--- src/rtl/adder_share_arbiter.sv ---
// adder_share_arbiter
//   Time-shares one external WIDTH-bit adder among NUM_REQ requesters.
//   A round-robin arbiter picks one pending request in IDLE. The winner's
//   operands are latched onto the adder inputs for one cycle (EXEC). The
//   adder result is then captured and offered on a valid/ready response
//   channel tagged with the requester index (RESP).
//
// Ports
//   clk, rst_n            clock (rising edge), asynchronous active-low reset
//   req/req_a/req_b/req_cin  per-requester request level and packed operands
//                            (requester k uses bits [k*WIDTH +: WIDTH])
//   gnt                   one-hot accept pulse, high for the EXEC cycle only
//   add_i0/add_i1/add_cin operands driven to the shared adder
//   add_sum/add_cout      combinational result from the shared adder
//   rsp_valid/rsp_ready   response handshake
//   rsp_id/rsp_sum/rsp_cout  owner index and captured result
//   busy                  high whenever the FSM is not in IDLE
//   op_count              completed-operation counter (wraps)
module adder_share_arbiter #(
  parameter int   WIDTH   = 16,
  parameter int   NUM_REQ = 4,
  localparam int  IDW     = (NUM_REQ > 1) ? $clog2(NUM_REQ) : 1
) (
  input  logic                     clk,
  input  logic                     rst_n,
  input  logic [NUM_REQ-1:0]       req,
  input  logic [NUM_REQ*WIDTH-1:0] req_a,
  input  logic [NUM_REQ*WIDTH-1:0] req_b,
  input  logic [NUM_REQ-1:0]       req_cin,
  output logic [NUM_REQ-1:0]       gnt,
  output logic [WIDTH-1:0]         add_i0,
  output logic [WIDTH-1:0]         add_i1,
  output logic                     add_cin,
  input  logic [WIDTH-1:0]         add_sum,
  input  logic                     add_cout,
  output logic                     rsp_valid,
  input  logic                     rsp_ready,
  output logic [IDW-1:0]           rsp_id,
  output logic [WIDTH-1:0]         rsp_sum,
  output logic                     rsp_cout,
  output logic                     busy,
  output logic [15:0]              op_count
);

  typedef enum logic [1:0] {
    IDLE = 2'd0,
    EXEC = 2'd1,
    RESP = 2'd2
  } state_t;

  state_t               state_q, state_d;
  logic [IDW-1:0]       rr_ptr_q, rr_ptr_d;
  logic [NUM_REQ-1:0]   gnt_q, gnt_d;
  logic [WIDTH-1:0]     add_i0_q, add_i0_d;
  logic [WIDTH-1:0]     add_i1_q, add_i1_d;
  logic                 add_cin_q, add_cin_d;
  logic                 rsp_valid_q, rsp_valid_d;
  logic [IDW-1:0]       rsp_id_q, rsp_id_d;
  logic [WIDTH-1:0]     rsp_sum_q, rsp_sum_d;
  logic                 rsp_cout_q, rsp_cout_d;
  logic [15:0]          op_count_q, op_count_d;

  // Round-robin search: first set req bit at or above rr_ptr, wrapping.
  logic                 win_found;
  logic [IDW-1:0]       win_idx;
  int                   cand;
  logic [IDW-1:0]       cand_idx;

  always_comb begin
    win_found = 1'b0;
    win_idx   = '0;
    cand      = 0;
    cand_idx  = '0;
    for (int i = 0; i < NUM_REQ; i++) begin
      cand = int'(rr_ptr_q) + i;
      if (cand >= NUM_REQ) begin
        cand = cand - NUM_REQ;
      end
      cand_idx = IDW'(cand);
      if (!win_found && req[cand_idx]) begin
        win_found = 1'b1;
        win_idx   = cand_idx;
      end
    end
  end

  // Next-state and registered-output logic. The owner index lives in
  // rsp_id, which is also what advances the pointer on completion.
  always_comb begin
    state_d     = state_q;
    rr_ptr_d    = rr_ptr_q;
    gnt_d       = gnt_q;
    add_i0_d    = add_i0_q;
    add_i1_d    = add_i1_q;
    add_cin_d   = add_cin_q;
    rsp_valid_d = rsp_valid_q;
    rsp_id_d    = rsp_id_q;
    rsp_sum_d   = rsp_sum_q;
    rsp_cout_d  = rsp_cout_q;
    op_count_d  = op_count_q;
    case (state_q)
      IDLE: begin
        if (win_found) begin
          add_i0_d  = req_a[int'(win_idx)*WIDTH +: WIDTH];
          add_i1_d  = req_b[int'(win_idx)*WIDTH +: WIDTH];
          add_cin_d = req_cin[win_idx];
          gnt_d     = NUM_REQ'(1) << win_idx;
          rsp_id_d  = win_idx;
          state_d   = EXEC;
        end
      end
      EXEC: begin
        rsp_sum_d   = add_sum;
        rsp_cout_d  = add_cout;
        rsp_valid_d = 1'b1;
        gnt_d       = '0;
        state_d     = RESP;
      end
      RESP: begin
        if (rsp_ready) begin
          rsp_valid_d = 1'b0;
          rr_ptr_d    = (rsp_id_q == IDW'(NUM_REQ - 1)) ? '0 : rsp_id_q + 1'b1;
          op_count_d  = op_count_q + 16'd1;
          state_d     = IDLE;
        end
      end
      default: begin
        state_d = IDLE;
      end
    endcase
  end

  always_ff @(posedge clk or negedge rst_n) begin
    if (!rst_n) begin
      state_q     <= IDLE;
      rr_ptr_q    <= '0;
      gnt_q       <= '0;
      add_i0_q    <= '0;
      add_i1_q    <= '0;
      add_cin_q   <= 1'b0;
      rsp_valid_q <= 1'b0;
      rsp_id_q    <= '0;
      rsp_sum_q   <= '0;
      rsp_cout_q  <= 1'b0;
      op_count_q  <= '0;
    end else begin
      state_q     <= state_d;
      rr_ptr_q    <= rr_ptr_d;
      gnt_q       <= gnt_d;
      add_i0_q    <= add_i0_d;
      add_i1_q    <= add_i1_d;
      add_cin_q   <= add_cin_d;
      rsp_valid_q <= rsp_valid_d;
      rsp_id_q    <= rsp_id_d;
      rsp_sum_q   <= rsp_sum_d;
      rsp_cout_q  <= rsp_cout_d;
      op_count_q  <= op_count_d;
    end
  end

  assign gnt       = gnt_q;
  assign add_i0    = add_i0_q;
  assign add_i1    = add_i1_q;
  assign add_cin   = add_cin_q;
  assign rsp_valid = rsp_valid_q;
  assign rsp_id    = rsp_id_q;
  assign rsp_sum   = rsp_sum_q;
  assign rsp_cout  = rsp_cout_q;
  assign busy      = (state_q != IDLE);
  assign op_count  = op_count_q;

endmodule

--- config.mk ---
export PLATFORM = ihp-sg13g2
export DESIGN_NAME = adder_share_arbiter
export DESIGN_NICKNAME = d
export VERILOG_FILES = /design/src/rtl/adder_share_arbiter.sv
export SDC_FILE = /design/constraint.sdc
export NUM_CORES = 1
export LEC_CHECK = 0
export BUFFER_PORTS_ARGS = -buffer_cell sg13g2_buf_4
export CORE_ASPECT_RATIO = 1.2
export CORE_MARGIN = 30
export CORE_UTILIZATION = 33
export CTS_CLUSTER_DIAMETER = 200
export CTS_CLUSTER_SIZE = 4
export DETAILED_ROUTE_END_ITERATION = 10
export PLACE_DENSITY = 0.7
export SETUP_SLACK_MARGIN = 0.5
export SLEW_MARGIN = 20
export SYNTH_ARGS = -nofsm -noshare
export SYNTH_HDL_FRONTEND = slang
export SYNTH_SLANG_ARGS = --single-unit
--- constraint.sdc ---
create_clock -name clk -period 2.15 [get_ports clk]
set_input_delay 0.1075 -clock clk [delete_from_list [all_inputs] [get_ports clk]]
set_output_delay 0.1075 -clock clk [all_outputs]
set_load 0.05 [all_outputs]
==> flow_summary.yaml, run 1 <==
outcome:
  status: "complete, but fails checks"
  violations: "max-fanout violations"
final_layout:
  stdcell_area_sq_um: 11800
  final_common_cell: "buf_4"
  final_cell_mix: "buf_4, dfrbpq_1, and2_1"
  area_growth_pct: 58.5
  utilization_pct: 53.1
  antennaDiodeCount: 0
  drive_above_1_share_pct: 36.6
  nets: 860
synth:
  syn_area_sq_um: 7450
  synth_area_leaders: "dfrbpq_1, a22oi_1, and2_1"
  ys_seq_elements: 77
  syn_nets: 574
  yosysWarningCount: 1
  synth.distinct_cells: 31
  synth.top_cell.area_share_pct: 50.6
  syn_avg_cell_area_sq_um: 17.8
  synth_cells: 418
  synth_top_cell_by_area: "dfrbpq_1"
  synth_seq_area_share_pct: 50.6
floorplan:
  die-height_um: 225
  nWellTaps: 0
  num_rows: 43
  ios: 230
  die_w_um: 197
  die_area_sq_um: 44300
  coreArea_sq_um: 22200
  start_util_pct: 33.5
clock_network:
  cts_buffers: 17
  clockBufferDepth: 2
  cts_tree: "built"
  cts_sinks: 77
  clockRootBuffer: "buf_8"
  clk_pin_slew_ns: 0.03
  clk_latency_ns: 0.30
  htreeDepth: 4
timing:
  relSlewSlack_pct: 86.0
  whs_ns: 0.0159
  finalSetupViolCount: 0
  setup_ws_ns: 0.703
  max_freq_ghz: 0.691
  rsz0062_at_grt: "false"
  hold_viol: 0
  fin_skew_ns: 0.0117
  fanout_violations: 1
  post-route-period-util_pct: 67.3
  tightest_slew_ns: 0.351
  period_minus_slack_ns: 1.45
  drv_slew: 0
  tns_ns: 0
global_route:
  grt_usage_pct: 7.32
  grtUsagemetal2_pct: 17.0
  use_metal4_pct: 0.0692
  grt-ovfl-total: 0
  antenna_found_initial: 0
  grt_max_degree: 17
  top_usage_layer: "Metal2"
  grt_first_pass_wirelength_um: 35500
  metal3_usage_pct: 12.6
  grt_pass1_vias: 4623
drt:
  dr_total_vias: 4170
  drt_first_pass_iters: 4
  wirelength_um: 24500
  drcViolationCount: 0
  viasPerCell: 5.91
  wl_per_cell_um: 34.7
  antenna_left: 0
  drt_iter0_markers: 183
placement:
  io_buffers: 229
  hpwlAfterDp_um: 20800
  pre_cts_ws_ns: 0.582
  dpl_cell_area_sq_um: 10800
  place_congestion: 0.608
run:
  maxCapViolations: 0
worst_setup_path:
  end_kind: "flop"
  cp.required_ns: 2.29
  crit_arrival_ns: 1.59
  critical_path_class: "flop to flop"
  path_max_fanout: 8
  startpoint_type: "flop"
pwr:
  power.density_nw_per_um2: 673
  leakagePower_nw: 770
  ir_drop_uv: 7210
min_path:
  hold_class: "input port to flop"
[logic make-up (layout without fill, tap and decap cells)]
logic type	after synthesis	after routing	synth area share [%]
flops	77	77	50.6
mux	18	18	4.38
buf+inv	48	335	6.67
compound gates	114	114	18.1
xor+xnor	17	17	3.31
simple gates	144	144	16.9
[synth_stat cells (all sizes together)]
master   n
a22oi   66
nor2    37
nor2b    2
buf     38
nand2b   2
nand4    1
xnor2   11
inv     10
mux2    18
and3     2
dfrbpq  77
or2      4
o21ai    8
xor2     6
and2    68
nand2   17
nor4     3
nand3b   1
a221oi  34
a21o     3
nand3    5
nor3     2
a21oi    3
[worst paths after layout]
kind | startpoint | endpoint | slack (ns) | cells after the start
max | rr_ptr_q[1] | add_i0[8] | 0.70 | 8
min | add_sum[3] | rsp_sum[3] | 0.02 | 2
max reg2reg | rr_ptr_q[1] | add_i0[8] | 0.70 | 8
min reg2reg | op_count[15] | op_count[15] | 0.28 | 1
max in group asynchronous | rst_n | op_count[12] | 1.44 | 4
min in group asynchronous | rst_n | add_i1[9] | 0.03 | 1
[flip-flops by register name, indices dropped and copies added (netlist names)]
| name | cells |
|---|---|
| rsp_valid | 1 |
| rr_ptr_q | 2 |
| op_count | 16 |
| rsp_cout | 1 |
| add_cin | 1 |
| state_q | 2 |
| add_i1 | 16 |
| rsp_sum | 16 |
| add_i0 | 16 |
| rsp_id | 2 |
| gnt | 4 |
[layout make-up]
type                    count  area, sq um
repair buffers            305         4030
fillers                  1195        10400
clock inverters             3         16.3
flip-flops and latches     77         3770
clock buffers              17          749
inverters                  10         56.2
multi-input cells         293         3190
[critical path: stages, from the launching register on]
cell,delay (ns)
dfrbpq_1,0.21
mux2_1,0.18
nand2_2,0.07
buf_1,0.15
buf_1,0.16
buf_1,0.17
and2_1,0.12
a22oi_1,0.06
a221oi_1,0.18
[what timing repair did]
item                       in CTS  in global routing
setup buffers                   0                  1
hold endpoints to repair       11                  5
resized for setup               0                  1
hold buffers                   11                  5
setup endpoints to repair       0                 24
[metal layers]
metal	routed length (um)	part of all wire [%]
Metal4	291	1.2
Metal5	0	0
Metal2	12500	51
Metal3	11700	48
[stage by stage]
step,total power [mW],cells
final,7.95,705
after global routing,8.32,705
after CTS,8.00,699
after detailed placement,6.37,668
after global placement,6.29,668
after floorplan,5.12,418
[power breakdown]
group,internal [mW],switching (mW),total [mW]
Sequential,2.78,0.249,3.02
Clock,1.12,0.476,1.59
Combinational,1.33,2.00,3.34
Total,5.22,2.73,7.95
Power figures use the tool's default switching activity.
==> run 2, diff against run 1 <==
Settings changed: PLACE_DENSITY 0.7 to 0.72.
Clock period 2.15 ns to 1.2 ns, I/O delays scaled along.
==> flow_summary.yaml, run 2 (same netlist as run 1, synthesis figures left out) <==
final_layout:
  nets: 1008
  antennaDiodeCount: 0
  final_cell_mix: "buf_4, buf_8, buf_1"
  drive_above_1_share_pct: 48.3
  nFillCells: 879
  area_growth_pct: 109
  final_common_cell: "buf_4"
  instances_no_fill: 865
timing:
  rsz0062_at_grt: "true"
  relSlewSlack_pct: 90.6
  whs_ns: 0.0130
  finalSetupViolCount: 8
  max_freq_ghz: 0.817
  hold_viol: 0
  period_minus_slack_ns: 1.22
  post-route-period-util_pct: 102
  tightest_slew_ns: 0.236
  fin_skew_ns: 0.0211
  setup_ws_ns: -0.0232
  drv_slew: 0
  fanout_violations: 1
worst_setup_path:
  cp_top_family: "simple AND/OR/NAND/NOR gates"
  critical_path_class: "flop to flop"
  crit_arrival_ns: 1.39
  cp.required_ns: 1.37
  path_depth: 7
  startpoint_type: "flop"
  path_max_fanout: 3
  slowest_stage: "dfrbpq_2"
  crit_chain: "buf_2, nand3b_1, buf_4, or2_1, nor4_2, nand3_1, xnor2_1"
  end_kind: "flop"
  slowest_delay_ns: 0.19
  path_buf_inv: 2
  r2r_cells: 7
drt:
  wirelength_um: 31000
  wl_per_cell_um: 35.8
  antenna_left: 0
  drcViolationCount: 0
  dr_total_vias: 5050
  drt_first_pass_iters: 4
  drt_iter0_markers: 378
  viasPerCell: 5.84
pwr:
  intPower_mw: 12.3
  power.density_nw_per_um2: 1160
  switching_share_pct: 32.1
  combPwrFrac_pct: 51.3
  p_seq_share_pct: 31.9
  ir_drop_uv: 34300
  power_mw: 18.0
  clkPwrFrac_pct: 16.8
  p_switching_mw: 5.79
  leakagePower_nw: 649
floorplan:
  ios: 230
  die_area_sq_um: 44300
  nWellTaps: 0
  num_rows: 43
  die-height_um: 225
  coreArea_sq_um: 22200
  start_util_pct: 33.5
  die_w_um: 197
global_route:
  metal3_usage_pct: 13.0
  grtUsagemetal2_pct: 22.0
  grt_pass1_vias: 5128
  top_usage_layer: "Metal2"
  antenna_found_initial: 0
  grt_first_pass_wirelength_um: 41900
  use_metal4_pct: 0.504
  grt_usage_pct: 8.63
  grt_max_degree: 17
  grt-ovfl-total: 0
clock_network:
  clockRootBuffer: "buf_8"
  cts_buffers: 17
  clk_pin_slew_ns: 0.03
  htreeDepth: 4
  clk_latency_ns: 0.30
  cts_tree: "built"
  cts_sinks: 77
  clockBufferDepth: 2
run:
  maxCapViolations: 0
min_path:
  hold_class: "input port to flop"
  hold_depth: 3
placement:
  place_congestion: 0.602
  io_buffers: 229
  hpwlAfterDp_um: 21200
  place_inst: 692
outcome:
  status: "complete, but fails checks"
  violations: "max-fanout violations, negative setup slack"
==> run 2: final cells by class <==
cell class	count	area, sq um	share of cell area [%]
multi-input cells	293	3250	20.9
inverters	10	94.3	0.607
flip-flops and latches	77	3880	25.0
clock inverters	3	16.3	0.105
repair buffers	453	7460	48.0
clock buffers	29	836	5.38
==> run 2: power by group through the flow <==
stage	registers (mW)	logic, mW	clock network (mW)
floorplan	6.97	2.56	0
global placement	5.42	6.29	0
detailed placement	5.46	6.36	0
CTS	5.57	8.03	3.06
global route	5.82	9.75	3.19
finish	5.75	9.26	3.03
==> run 2: metal layers <==
layer,wire length [um],vias to the layer above
Metal1,-,2470
Metal2,16800,2408
Metal3,12600,172
Metal4,1520,0
Metal5,0,-
==> run 2: final timing paths <==
| kind | slack (ns) | start | endpoint |
|---|---|---|---|
| worst max-delay path | -0.02 | state_q[0] | op_count[15] |
| worst min-delay path | 0.01 | req_a[11] | add_i0[11] |
| worst max register to register | -0.02 | state_q[0] | op_count[15] |
| worst min register to register | 0.30 | op_count[14] | op_count[14] |
| max in group asynchronous | 0.77 | rst_n | rsp_sum[6] |
| min in group asynchronous | 0.10 | rst_n | add_i1[8] |
==> run 2: worst reg2reg max path, stage by stage, from the launching register on <==
cell      delay [ns]
dfrbpq_2        0.19
buf_2           0.08
nand3b_1        0.10
buf_4           0.11
or2_1           0.16
nor4_2          0.19
nand3_1         0.15
xnor2_1         0.12
==> run 2: metrics by stage <==
step | setup slack, ns | utilization [%] | cell area [sq um] | TNS (ns)
2_1_floorplan | 0.0864 | - | 7690 | 0
3_3_place_gp | 0.0275 | 50.4 | 11200 | 0
3_5_place_dp | -0.0209 | 50.4 | 11200 | -0.0838
4_1_cts | 0.0397 | 64.5 | 14400 | 0
5_1_grt | -0.155 | 69.9 | 15500 | -3.66
6_report | -0.0232 | 69.9 | 15500 | -0.127
==> run 2: timing repair <==
item | 4_1_cts | 5_1_grt
gates resized for setup | 154 | 102
hold endpoints to repair | 43 | 6
gates cloned | 0 | 0
pin swaps | 64 | 55
setup endpoints to repair | 124 | 133
setup buffers | 37 | 41
hold buffers | 55 | 8
